## config.mk

```make
export PLATFORM = ihp-sg13g2
export DESIGN_NAME = apu_dma_arbiter_flat
export DESIGN_NICKNAME = d
export VERILOG_FILES = /design/src/rtl/apu_dma_arbiter_if.sv /design/src/rtl/apu_dma_arbiter.sv /design/src/flat_wrapper.sv
export SDC_FILE = /design/constraint.sdc
export NUM_CORES = 1
export LEC_CHECK = 0
export BUFFER_PORTS_ARGS = -buffer_cell sg13g2_buf_1
export CORE_MARGIN = 20
export CORE_UTILIZATION = 45
export CTS_CLUSTER_DIAMETER = 40
export DETAILED_ROUTE_END_ITERATION = 8
export PLACE_DENSITY = 0.78
export SLEW_MARGIN = 20
export SYNTH_ARGS = -nofsm -noshare
export SYNTH_HDL_FRONTEND = slang
export SYNTH_SLANG_ARGS = --single-unit
```

## constraint.sdc

```tcl
create_clock -name I_clock -period 3 [get_ports I_clock]
set_input_delay 0.9 -clock I_clock [delete_from_list [all_inputs] [get_ports I_clock]]
set_output_delay 0.9 -clock I_clock [all_outputs]
set_load 0.005 [all_outputs]
```

## src/rtl/apu_dma_arbiter_if.sv

```systemverilog
// CPU-side and bus-side signals of the 2A03 DMA arbiter.
// master = core/bus/APU side, slave = arbiter.
interface apu_dma_arbiter_if;
    logic        I_cycle;
    logic [15:0] I_cpu_addr;
    logic [7:0]  I_cpu_wr_data;
    logic        I_cpu_rdwr;
    logic [7:0]  I_rd_data;
    logic [15:0] O_addr;
    logic [7:0]  O_wr_data;
    logic        O_rdwr;
    logic        O_ready;
    logic        I_dmc_req;
    logic [15:0] I_dmc_addr;
    logic [7:0]  O_dmc_data;
    logic        O_dmc_ack;

    modport master (
        output I_cycle, I_cpu_addr, I_cpu_wr_data, I_cpu_rdwr, I_rd_data, I_dmc_req, I_dmc_addr,
        input  O_addr, O_wr_data, O_rdwr, O_ready, O_dmc_data, O_dmc_ack
    );

    modport slave (
        input  I_cycle, I_cpu_addr, I_cpu_wr_data, I_cpu_rdwr, I_rd_data, I_dmc_req, I_dmc_addr,
        output O_addr, O_wr_data, O_rdwr, O_ready, O_dmc_data, O_dmc_ack
    );
endinterface

```

## src/rtl/apu_dma_arbiter.sv

```systemverilog
// Steals 6502 bus cycles via RDY for sprite (OAM) DMA and DMC sample fetches.
// All state advances on the end-of-CPU-cycle strobe; bus outputs are combinational.
module apu_dma_arbiter #(
    parameter logic [15:0] OAM_TRIGGER = 16'h4014,
    parameter logic [15:0] OAM_TARGET  = 16'h2004
) (
    input logic               I_clock,
    input logic               I_reset,
    apu_dma_arbiter_if.slave  bus
);
    typedef enum logic [2:0] {StIdle, StHalt, StAlign, StXfer, StDone} state_e;

    state_e      state_q, state_d;
    logic        parity_q, parity_d;  // 0 = GET cycle, 1 = PUT cycle
    logic [7:0]  page_q, page_d;
    logic [7:0]  count_q, count_d;
    logic [7:0]  latch_q, latch_d;
    logic [7:0]  dmc_data_q, dmc_data_d;
    logic        oam_active_q, oam_active_d;
    logic        get_oam_q, get_oam_d;  // previous GET fetched an OAM byte
    logic        dmc_ack_q, dmc_ack_d;
    logic        trigger;

    assign trigger = bus.I_cycle && !bus.I_cpu_rdwr && (bus.I_cpu_addr == OAM_TRIGGER) &&
                     !oam_active_q;

    always_comb begin
        state_d      = state_q;
        parity_d     = parity_q;
        page_d       = page_q;
        count_d      = count_q;
        latch_d      = latch_q;
        dmc_data_d   = dmc_data_q;
        oam_active_d = oam_active_q;
        get_oam_d    = get_oam_q;
        dmc_ack_d    = 1'b0;
        if (bus.I_cycle) begin
            parity_d  = ~parity_q;
            get_oam_d = 1'b0;
            if (trigger) begin
                page_d       = bus.I_cpu_wr_data;
                count_d      = 8'h00;
                oam_active_d = 1'b1;
            end
            unique case (state_q)
                StIdle: begin
                    if (oam_active_q || trigger || bus.I_dmc_req) state_d = StHalt;
                end
                StHalt: begin
                    // A halt on GET leaves the next cycle on PUT, so one align cycle is needed.
                    if (bus.I_cpu_rdwr) state_d = parity_q ? StXfer : StAlign;
                end
                StAlign: state_d = StXfer;
                StXfer: begin
                    if (!parity_q) begin
                        if (bus.I_dmc_req) begin
                            dmc_data_d = bus.I_rd_data;
                            dmc_ack_d  = 1'b1;
                        end else if (oam_active_q) begin
                            latch_d   = bus.I_rd_data;
                            get_oam_d = 1'b1;
                        end else begin
                            state_d = StDone;
                        end
                    end else begin
                        if (get_oam_q) begin
                            count_d = count_q + 8'd1;
                            if (count_q == 8'hFF) oam_active_d = 1'b0;
                        end
                        if (!bus.I_dmc_req && !oam_active_d) state_d = StDone;
                    end
                end
                StDone:  state_d = bus.I_dmc_req ? StHalt : StIdle;
                default: state_d = StIdle;
            endcase
        end
    end

    always_ff @(posedge I_clock) begin
        if (!I_reset) begin
            state_q      <= StIdle;
            parity_q     <= 1'b0;
            page_q       <= 8'h00;
            count_q      <= 8'h00;
            latch_q      <= 8'h00;
            dmc_data_q   <= 8'h00;
            oam_active_q <= 1'b0;
            get_oam_q    <= 1'b0;
            dmc_ack_q    <= 1'b0;
        end else begin
            state_q      <= state_d;
            parity_q     <= parity_d;
            page_q       <= page_d;
            count_q      <= count_d;
            latch_q      <= latch_d;
            dmc_data_q   <= dmc_data_d;
            oam_active_q <= oam_active_d;
            get_oam_q    <= get_oam_d;
            dmc_ack_q    <= dmc_ack_d;
        end
    end

    always_comb begin
        bus.O_addr    = bus.I_cpu_addr;
        bus.O_wr_data = bus.I_cpu_wr_data;
        bus.O_rdwr    = bus.I_cpu_rdwr;
        bus.O_ready   = 1'b1;
        case (state_q)
            StHalt: bus.O_ready = 1'b0;
            StAlign: begin
                bus.O_ready = 1'b0;
                bus.O_rdwr  = 1'b1;
            end
            StXfer: begin
                bus.O_ready = 1'b0;
                if (!parity_q) begin
                    if (bus.I_dmc_req) begin
                        bus.O_addr = bus.I_dmc_addr;
                        bus.O_rdwr = 1'b1;
                    end else if (oam_active_q) begin
                        bus.O_addr = {page_q, count_q};
                        bus.O_rdwr = 1'b1;
                    end
                end else if (get_oam_q) begin
                    bus.O_addr    = OAM_TARGET;
                    bus.O_rdwr    = 1'b0;
                    bus.O_wr_data = latch_q;
                end else begin
                    bus.O_rdwr = 1'b1;
                end
            end
            default: ;
        endcase
    end

    assign bus.O_dmc_data = dmc_data_q;
    assign bus.O_dmc_ack  = dmc_ack_q;
endmodule
```

## src/flat_wrapper.sv

```systemverilog
// flat-port wrapper written by rule: the top's interface ports become plain ports
module apu_dma_arbiter_flat 
#(
    parameter logic [15:0] OAM_TRIGGER = 16'h4014,
    parameter logic [15:0] OAM_TARGET  = 16'h2004
)
  (I_clock, I_reset, bus_I_cycle, bus_I_cpu_addr, bus_I_cpu_wr_data, bus_I_cpu_rdwr, bus_I_rd_data, bus_I_dmc_req, bus_I_dmc_addr, bus_O_addr, bus_O_wr_data, bus_O_rdwr, bus_O_ready, bus_O_dmc_data, bus_O_dmc_ack);
  apu_dma_arbiter_if bus_i ();
  input logic I_clock;
  input logic I_reset;
  input wire logic [$bits(bus_i.I_cycle)-1:0] bus_I_cycle;
  input wire logic [$bits(bus_i.I_cpu_addr)-1:0] bus_I_cpu_addr;
  input wire logic [$bits(bus_i.I_cpu_wr_data)-1:0] bus_I_cpu_wr_data;
  input wire logic [$bits(bus_i.I_cpu_rdwr)-1:0] bus_I_cpu_rdwr;
  input wire logic [$bits(bus_i.I_rd_data)-1:0] bus_I_rd_data;
  input wire logic [$bits(bus_i.I_dmc_req)-1:0] bus_I_dmc_req;
  input wire logic [$bits(bus_i.I_dmc_addr)-1:0] bus_I_dmc_addr;
  output wire logic [$bits(bus_i.O_addr)-1:0] bus_O_addr;
  output wire logic [$bits(bus_i.O_wr_data)-1:0] bus_O_wr_data;
  output wire logic [$bits(bus_i.O_rdwr)-1:0] bus_O_rdwr;
  output wire logic [$bits(bus_i.O_ready)-1:0] bus_O_ready;
  output wire logic [$bits(bus_i.O_dmc_data)-1:0] bus_O_dmc_data;
  output wire logic [$bits(bus_i.O_dmc_ack)-1:0] bus_O_dmc_ack;
  assign bus_i.I_cycle = bus_I_cycle;
  assign bus_i.I_cpu_addr = bus_I_cpu_addr;
  assign bus_i.I_cpu_wr_data = bus_I_cpu_wr_data;
  assign bus_i.I_cpu_rdwr = bus_I_cpu_rdwr;
  assign bus_i.I_rd_data = bus_I_rd_data;
  assign bus_i.I_dmc_req = bus_I_dmc_req;
  assign bus_i.I_dmc_addr = bus_I_dmc_addr;
  assign bus_O_addr = bus_i.O_addr;
  assign bus_O_wr_data = bus_i.O_wr_data;
  assign bus_O_rdwr = bus_i.O_rdwr;
  assign bus_O_ready = bus_i.O_ready;
  assign bus_O_dmc_data = bus_i.O_dmc_data;
  assign bus_O_dmc_ack = bus_i.O_dmc_ack;
  apu_dma_arbiter #(.OAM_TRIGGER(OAM_TRIGGER), .OAM_TARGET(OAM_TARGET)) u_core (.I_clock(I_clock), .I_reset(I_reset), .bus(bus_i));
endmodule
```

After elaboration in Yosys (flattened, before gate mapping)
Cells that the tools add are included.
{ "word_totals": {"word_cells": 83, "ff_bits": 39} }
{ "classes": {"bitwise": 5, "add_sub_neg": 1, "n_reduce_logical": 17, "mux": 40, "n_eq_ne": 11} }
{ "ops": {"columns": ["op", "n"], "rows": [
  ["$mux W16", 5],
  ["$mux W8", 7],
  ["$mux W1", 20],
  ["$mux W3", 6],
  ["$eq A16 B15 Y1 const B", 1],
  ["$pmux W3 S5", 1],
  ["$add A8 B1 Y8 const B", 1],
  ["$eq A8 B8 Y1 const B", 1],
  ["$eq A3 B2 Y1 const B", 2],
  ["$ne A3 B2 Y1 const B", 2],
  ["$reduce_and A6 Y1", 1],
  ["$not A1 Y1", 5],
  ["$reduce_and A5 Y1", 1],
  ["$logic_and A1 B1 Y1", 4],
  ["$logic_not A1 Y1", 4],
  ["$reduce_and A4 Y1", 1],
  ["$reduce_or A4 Y1", 1],
  ["$eq A3 B1 Y1 const B", 1],
  ["$eq A3 B3 Y1 const B", 1],
  ["$logic_not A3 Y1", 1],
  ["$ne A3 B3 Y1 const B", 1],
  ["$reduce_or A3 Y1", 1],
  ["$logic_or A1 B1 Y1", 2],
  ["$ne A2 B1 Y1 const B", 1],
  ["other kinds (3)", 3]
]} }

Depth between registers and ports, before layout
Gate-level depths: netlist of run 1.
{ "depth": {"ltp_word": 15, "depth_mapped": 9} }

Worst setup path before layout of run 1
No wires, ideal clock.
{ "synth_path": {"path_type": "input port to output port", "start": "input port bus_I_dmc_req", "end": "output port bus_O_addr[4]", "slack_ns": 0.544, "path_buffers": 1, "t_arrival_ns": 1.556, "path_stages": 7, "cell_sequence": "inv_1 > nand2_1 > or2_1 > nand2_1 > buf_1 > a22oi_1 > nand2_1"} }
{ "synth_between": {"elab_chain_len": 3} }
{ "synth_rtl": {"columns": ["item", "line", "source"], "rows": [
  ["from (decl)", "flat_wrapper.sv:16", "input wire logic [$bits(bus_i.I_dmc_req)-1:0] bus_I_dmc_req;"],
  ["$mux W16", "apu_dma_arbiter.sv:117", "if (bus.I_dmc_req) begin"],
  ["$mux W16", "apu_dma_arbiter.sv:116", "if (!parity_q) begin"],
  ["$mux W16", "apu_dma_arbiter.sv:108", "case (state_q)"],
  ["to (decl)", "flat_wrapper.sv:18", "output wire logic [$bits(bus_i.O_addr)-1:0] bus_O_addr;"]
]} }
Every way passes these cells.

Final worst setup path of run 1
{ "layout_path": {"start": "input port bus_I_dmc_req", "end": "output port bus_O_addr[14]"} }
The elaborated chain is that of the path after synthesis.

==> metrics.txt, run 1 <==
worst vdd ir=about 2 mV; Netlist cell types=30; CP top delay family=buffers and inverters; most frequent cells in the layout=107 x buf_1, 62 x nand2_1, 39 x dfrbpq_1, 39 x tiehi, 35 x a21oi_1; area grow syn2layout=23.5%; # rows=25; Setup Buffers After CTS=0; Pwr per Cell Area=195 nW/um2; fillcell total=around 530; drt initial violations=around 110; initial antenna violation count=0; CTS clk-pin slew, worst paths=0.04 ns; effective utilization at floorplan=0.467; fin crit share=0.909; Mapped Cells=291; final hold vios=0; Core ar.=between 9000 and 10000 um2; Tapcells=0; die span in y=~140 um; fin nets=about 480; Port Buf Inserts=between 80 and 90; Antenna Nets Post-Route=0; DR vias/cell=between 5 and 6; CTS tree=built; post-layout min period=about 2.7 ns; wire length of the first global-routing pass=roughly 15 mm; I/O pins=between 80 and 90; wire per inst=between 20 and 25 um; total CTS buffers=9; kind of critical path=input port to primary output; Netlist Area Pre-Place=between 4000 and 5000 um2; clk sink count=39; crit-path max FO=6; RSZ-0062 raised after global routing=no; Critical Path AT=1.83 ns; DR DRC count=0; clock root cell=buf_4; vias in the first global route=2349; full die area=around 19000 um2; Leak=around 0.26 uW; clk buf depth=2; setup violators final=0; crit-path cells=buf_1 -> inv_1 -> nand2_1 -> or2_1 -> nand2_1 -> buf_1 -> a22oi_1 -> nand2_1 -> buf_1; Max stage delay on crit path=about 0.15 ns; worst hold slack=roughly 0.3 ns; Crit path required time=between 2 and 2.5 ns; fmax=0.367 GHz; Setup crit start kind=input port; crit end category=primary output; Hold Crit Class=flop to flop; slew at the pin with the worst max-slew slack=roughly 0.3 ns; diodes inserted=0; commonest non-fill, non-tap cell in the layout=buf_1; vias after detailed routing=about 2300; TritonRoute pass-1 iters=4; max-fanout violation count=0; H-tree depth=3; Layout Skew=0.00532 ns; Die W=around 140 um; setup total negative slack=0 ns; YS warnings=1; largest net degree at the start of global routing=9; Total GRT Usage=0.0721; RePlAce Congestion=0.570; HPWL Detailed=about 8.4 mm; Slowest-stage cell, CP=or2_1; slew margin rel.=0.880; routed wire length=around 10 mm; share of cells above drive strength 1=0.0280; Hold Buf Count CTS=0; Final Max Slew Viols=0; dominant synthesized flop cell=dfrbpq_1; #FFs+latches synth=39; Clock Latency Late Sink=0.22 ns; CTS resizes=0; syn avg cell area=approximately 15 um2; status=finished clean; GRT overflow=0; Seq/Total Area, Yosys=0.447; Max-Cap Viols=0; CP bufs+invs=4
## area by class of cell
cell class	count	area [um2]	share of cell area
timing repair buffer	107	777	0.147
inverter	8	43.5	0.00824
sequential	39	1910	0.362
tie	39	283	0.0536
clock inverter	1	5.44	0.00103
clock buffer	9	131	0.0247
multi-input combinational	225	2130	0.404
## layer usage
layer | part of all wire | track usage | wire length [um]
Metal3 | 0.44 | 0.109 | 4410
Metal5 | 0 | 0 | 0
Metal4 | 0.051 | 0 | 511
Metal2 | 0.51 | 0.189 | 5040
## worst min-delay path: cells and delay by family, from the launching register on
kind,cells,cell delay [ns]
flip-flops,1,0.18
AO/OA/AOI/OAI,1,0.05
AND/OR/NAND/NOR,1,0.04
## path summary, 6_finish.rpt
check	from	endpoint	slack, ns	cells past startpoint
max	bus_I_dmc_req	bus_O_addr[14]	0.27	9
min	u_core.page_q[2]$_SDFFE_PN0P_	u_core.page_q[2]$_SDFFE_PN0P_	0.31	2
max reg2reg	u_core.state_q[1]$_SDFFE_PN0P_	u_core.bus.O_dmc_data[2]$_SDFFE_PN0P_	1.31	8
min reg2reg	u_core.page_q[2]$_SDFFE_PN0P_	u_core.page_q[2]$_SDFFE_PN0P_	0.31	2
## state kept, by name, summed over array words and instances, names as in the netlist
signal	flops
u_core.bus.O_dmc_ack	1
u_core.bus.O_dmc_data	8
u_core.count_q	8
u_core.get_oam_q	1
u_core.latch_q	8
u_core.oam_active_q	1
u_core.page_q	8
u_core.parity_q	1
u_core.state_q	3
## Yosys cell counts (all sizes together), types with 2 or more instances
library cell / count / share of area
and4: 4 / 0.014
nor2b: 3 / 0.0064
a21oi: 35 / 0.074
and2: 5 / 0.011
buf: 18 / 0.043
nand2b: 27 / 0.057
nor2: 16 / 0.027
xor2: 4 / 0.014
nand3: 8 / 0.017
nand2: 62 / 0.11
mux2: 9 / 0.038
a221oi: 2 / 0.0068
o21ai: 11 / 0.023
nor3: 3 / 0.0081
a22oi: 19 / 0.048
nand4: 3 / 0.0076
dfrbpq: 39 / 0.45
inv: 8 / 0.010
or2: 6 / 0.013
nor4: 3 / 0.013
or4: 2 / 0.0068
## cells by family (layout without fill, tap and decap cells)
family,Yosys count,count (layout),share of synthesized area
simple gates,144,144,0.291
xor+xnor,5,5,0.0170
mux,9,9,0.0382
buf+inv,26,125,0.0530
compound gates,67,67,0.153
other cells,1,39,0.00170
flops,39,39,0.447
## metrics by stage
step	worst slack [ns]	std cells	utilization	total power [uW]	area [um2]
after floorplan	0.544	329	-	769	4550
after global placement	0.331	418	0.562	807	5150
after detailed placement	0.271	418	0.562	809	5150
after CTS	0.269	428	0.577	1040	5280
after global routing	0.146	428	0.577	1070	5280
final	0.273	428	0.577	1030	5280
## where the power goes
part	switching, uW	internal [uW]	total, uW
registers	4.05	709	713
clock network	116	111	228
logic	51.9	35.9	87.9
Power figures use the tool's default switching activity.
==> run 2: changes to the inputs <==
--- a/config.mk
+++ b/config.mk
@@ -5,12 +5,12 @@
 export SDC_FILE = /design/constraint.sdc
 export NUM_CORES = 1
 export LEC_CHECK = 0
-export BUFFER_PORTS_ARGS = -buffer_cell sg13g2_buf_1
 export CORE_MARGIN = 20
 export CORE_UTILIZATION = 45
 export CTS_CLUSTER_DIAMETER = 40
 export DETAILED_ROUTE_END_ITERATION = 8
-export PLACE_DENSITY = 0.78
+export DONT_BUFFER_PORTS = 1
+export PLACE_DENSITY = 0.67
 export SLEW_MARGIN = 20
 export SYNTH_ARGS = -nofsm -noshare
 export SYNTH_HDL_FRONTEND = slang
==> run 2 against run 1 <==
Sequential cell count unchanged. Sequential power hardly changed. Combinational power decreased by 37%. Clock power shrank 3%. Largest power group unchanged. Wire length down 4.5%. Final cell count down 21%. Critical path depth is 2 lower. Worst setup slack improved by 0.057 ns. Via count shrank 13%. Core utilization shrank 6.9 points. Register-to-register slack worse by 0.09 ns.
==> metrics.txt, run 2 (synthesis gave the netlist of run 1 again) <==
setup total negative slack=0 ns; Final Max Slew Viols=0; clock root cell=buf_4; CTS resizes=0; GRT overflow=0; max-fanout violation count=0; Antenna Nets Post-Route=0; area grow syn2layout=8.65%; commonest non-fill, non-tap cell in the layout=nand2_1; effective utilization at floorplan=0.467; Core ar.=a little over 9000 um2; Hold Crit Class=flop to flop; CTS clk-pin slew, worst paths=0.04 ns; vias in the first global route=just over 2000; vias after detailed routing=around 2000; Critical Path AT=1.77 ns; TritonRoute pass-1 iters=4; crit-path max FO=8; status=finished clean; Crit path required time=roughly 2.1 ns; full die area=roughly 19000 um2; Pwr Total=approximately 990 uW; Layout Skew=about 0.0031 ns; post-layout min period=2.67 ns; fmax=approximately 0.37 GHz; share of cells above drive strength 1=0.0412; fin crit share=0.890; DR DRC count=0; RePlAce Congestion=between 0.5 and 0.6; slew margin rel.=0.846; Hold Buf Count CTS=0; drt initial violations=105; fin nets=just under 400; routed wire length=about 9.5 mm; CTS tree=built; Layout Utilization=0.507; Min-Delay Startpoint=u_core.latch_q[5]$_SDFFE_PN0P_; # rows=25; Leak=~0.29 uW; Crit. Startpoint=bus_I_dmc_req; diodes inserted=0; clk buf depth=2; worst vdd ir=between 1.5 and 2 mV; RSZ-0062 raised after global routing=no; Clock Latency Late Sink=0.22 ns; Die W=between 100 and 150 um; kind of critical path=input port to primary output; Setup Buffers After CTS=0; most frequent cells in the layout=62 x nand2_1, 39 x dfrbpq_1, 39 x tiehi; largest net degree at the start of global routing=14; setup violators final=0; HPWL Detailed=around 8 mm; Total GRT Usage=0.0686; Tapcells=0; total CTS buffers=9; H-tree depth=3; final hold vios=0; Max-Cap Viols=0; DR vias/cell=5.93; Pwr per Cell Area=213 nW/um2; Setup crit start kind=input port; Port Buf Inserts=0; slew at the pin with the worst max-slew slack=~0.39 ns; Worst R2R Start=u_core.state_q[1]$_SDFFE_PN0P_; I/O pins=between 80 and 90; crit end category=primary output; placed cell area=~4500 um2; Final Cell Area=4650 um2; clk sink count=39; initial antenna violation count=0; wire length of the first global-routing pass=roughly 14 mm; wire per inst=28.0 um; die span in y=between 100 and 150 um
==> run 2: final timing paths <==
check	depth (start not counted)	slack (ns)	end
max	7	0.33	bus_O_addr[7]
min	2	0.31	u_core.latch_q[5]$_SDFFE_PN0P_
max reg2reg	7	1.22	u_core.bus.O_dmc_data[1]$_SDFFE_PN0P_
min reg2reg	2	0.31	u_core.latch_q[5]$_SDFFE_PN0P_
==> run 2: through the flow <==
stage               hold WS, ns  worst slack, ns  cells
detailed placement        0.303            0.345    330
global placement          0.293            0.412    330
floorplan                 0.278            0.544    329
finish                    0.308            0.329    340
CTS                       0.315            0.338    340
global route              0.325            0.226    340
==> run 2: per-layer routing <==
layer | track usage | vias to the layer above | wire [um]
Metal3 | 0.111 | 20 | 4340
Metal4 | 0 | 2 | 112
Metal1 | - | 1088 | -
Metal5 | 0 | - | 13
Metal2 | 0.170 | 907 | 5050
==> run 2: area by class of cell <==
cell class                 instances  area (um2)
fill                             568        4510
multi-input combinational        225        2130
sequential                        39        1910
tie                               39         283
timing repair buffer              19         142
clock buffer                       9         131
inverter                           8        43.5
clock inverter                     1        5.44
==> run 2: worst max-delay path, cell delays in order <==
cell and delay (ns):
inv_1 0.04, nand2_1 0.10, or2_1 0.11, nand2_1 0.20, buf_1 0.20, a22oi_1 0.13, nand2_1 0.10
==> run 2: power by group <==
group / switching (uW) / total [uW] / internal (uW)
Clock: 111 / 222 / 111
Sequential: 4.68 / 714 / 709
Combinational: 36.1 / 55.7 / 19.5
Total: 152 / 992 / 839
==> run 3: changes to the inputs <==
==> constraint.sdc (replaced) <==
create_clock -name I_clock -period 3.1 [get_ports I_clock]
set_input_delay 0.93 -clock I_clock [delete_from_list [all_inputs] [get_ports I_clock]]
set_output_delay 0.93 -clock I_clock [all_outputs]
set_load 0.005 [all_outputs]
==> run 3 against run 2 <==
Core utilization about the same. Clock power about the same. Worst hold slack got worse by 0.0042 ns. Sequential power decreased by 3.2%. Worst setup slack improved by 0.036 ns. Power decreased by 2.7%. Critical path depth unchanged. Clock skew increased by 0.0021 ns. Largest power group unchanged.
==> metrics.txt, run 3 (synthesis gave the netlist of run 1 again) <==
status=finished clean; routed wire length=9.68 mm; RSZ-0062 raised after global routing=no; HPWL Detailed=7.97 mm; register area=about 1900 um2; clock root cell=buf_4; Worst Reg-to-Reg Cells=8; Antenna Nets Post-Route=0; most frequent cells in the layout=62 x nand2_1, 39 x dfrbpq_1, 39 x tiehi; area grow syn2layout=8.57%; crit end category=primary output; crit-path cells=inv_1 -> nand2_1 -> or2_1 -> nand2_1 -> buf_1 -> a22oi_1 -> nand2_1; Tapcells=0; vias after detailed routing=2009; setup violators final=0; Setup crit start kind=input port; worst hold slack=just over 0.3 ns; post-layout min period=~2.7 ns; final hold vios=0; NetSw=153 uW; die span in y=138 um; CTS resizes=0; Hold Buf Count CTS=0; Setup Buffers After CTS=0; full die area=around 19000 um2; kind of critical path=input port to primary output; wire per inst=approximately 28 um; RePlAce Congestion=0.571; DP Cell Count=330; CTS clk-pin slew, worst paths=approximately 0.040 ns; Layout Skew=about 0.0052 ns; Final Max Slew Viols=0; DR DRC count=0; Multi-input gate area=roughly 2100 um2; DR vias/cell=5.91; Leak=about 0.29 uW; diodes inserted=0; worst reg-to-reg setup slack=1.26 ns; Total GRT Usage=0.0702; max-fanout violation count=0; WL Metal3=4.37 mm; slew margin rel.=0.841; Max-Cap Viols=0; slew at the pin with the worst max-slew slack=0.399 ns; initial antenna violation count=0; fmax=0.366 GHz; hold path cells=2; clock share of power=0.228; setup total negative slack=0 ns; total CTS buffers=9; internal power=812 uW; worst vdd ir=1.38 mV; Core ar.=9160 um2; fin crit share=0.882; TritonRoute pass-1 iters=4; effective utilization at floorplan=0.467; clk sink count=39; RR Endpoint=u_core.latch_q[4]$_SDFFE_PN0P_; fin nets=roughly 390; Slowest-stage cell, CP=nand2_1; combinational power share=0.056; Sw Share=0.158; Critical Path AT=roughly 1.8 ns; Hold Crit Class=flop to flop; CTS tree=built; WL Metal2=between 5 and 6 mm; Pwr per Cell Area=just over 200 nW/um2; H-tree depth=3; Layout Cells excl Fill=340; vias in the first global route=between 2000 and 2500; GRT overflow=0; wire length of the first global-routing pass=14.6 mm; Max stage delay on crit path=0.20 ns; largest net degree at the start of global routing=14; drt initial violations=~110; sequential power share=0.716; Die W=138 um; crit-path max FO=8; Worst R2R Start=u_core.state_q[1]$_SDFFE_PN0P_; # rows=25; Crit path required time=2.17 ns; Clock Latency Late Sink=0.23 ns; commonest non-fill, non-tap cell in the layout=nand2_1; most frequent CP cell=nand2_1; clk buf depth=2; Min-Delay Startpoint=u_core.page_q[0]$_SDFFE_PN0P_; fillcell total=561; share of cells above drive strength 1=0.0353; hold endpoint=u_core.page_q[0]$_SDFFE_PN0P_; Metal4 routed WL=about 32 um; I/O pins=88; Port Buf Inserts=0
[run 3: cell count changes in the layout (fill, tap and decap cells not counted)]
cell,previous run,this run
buf_1,17,19
buf_2,2,0
[run 3: worst max-delay path by stage]
stage                       start        endpoint  slack [ns]  cells past startpoint
CTS                 bus_I_dmc_req  bus_O_addr[10]        0.37                      7
finish              bus_I_dmc_req  bus_O_addr[10]        0.37                      7
global placement    bus_I_dmc_req  bus_O_addr[14]        0.45                      7
global route        bus_I_dmc_req  bus_O_addr[12]        0.27                      7
floorplan           bus_I_dmc_req   bus_O_addr[4]        0.58                      7
detailed placement  bus_I_dmc_req  bus_O_addr[10]        0.37                      7
[run 3: critical path: cells and delay by family]
family | cells | cell delay (ns)
buffers and inverters | 2 | 0.24
AOI/OAI and AO/OA | 1 | 0.11
and+or+nand+nor | 4 | 0.51
[run 3: final cells by class]
cell class,count,area share
clock buffer,9,0.0281
sequential,39,0.411
timing repair buffer,19,0.0297
clock inverter,1,0.00117
tie,39,0.0609
inverter,8,0.00938
multi-input combinational,225,0.459
[run 3: layer usage]
metal / share of wire / global-route usage / vias up
Metal4: 0.0033 / 0 / 0
Metal5: 0 / 0 / -
Metal1: - / - / 1086
Metal2: 0.54 / 0.174 / 913
Metal3: 0.45 / 0.114 / 10
[run 3: through the flow]
| step | total power [uW] | utilization | setup slack (ns) | instance area [um2] |
|---|---|---|---|---|
| 6_report | 965 | 0.507 | 0.366 | 4640 |
| 2_1_floorplan | 744 | - | 0.584 | 4550 |
| 3_5_place_dp | 753 | 0.492 | 0.375 | 4510 |
| 3_3_place_gp | 752 | 0.492 | 0.448 | 4510 |
| 4_1_cts | 972 | 0.507 | 0.369 | 4640 |
| 5_1_grt | 994 | 0.507 | 0.269 | 4640 |
[run 3: power groups by stage]
stage	Combinational [uW]	Clock [uW]	Sequential, uW
floorplan	46.8	0	697
global route	61.1	243	690
detailed placement	53.9	0	699
CTS	54.2	227	690
finish	54.3	220	691
global placement	53.3	0	699
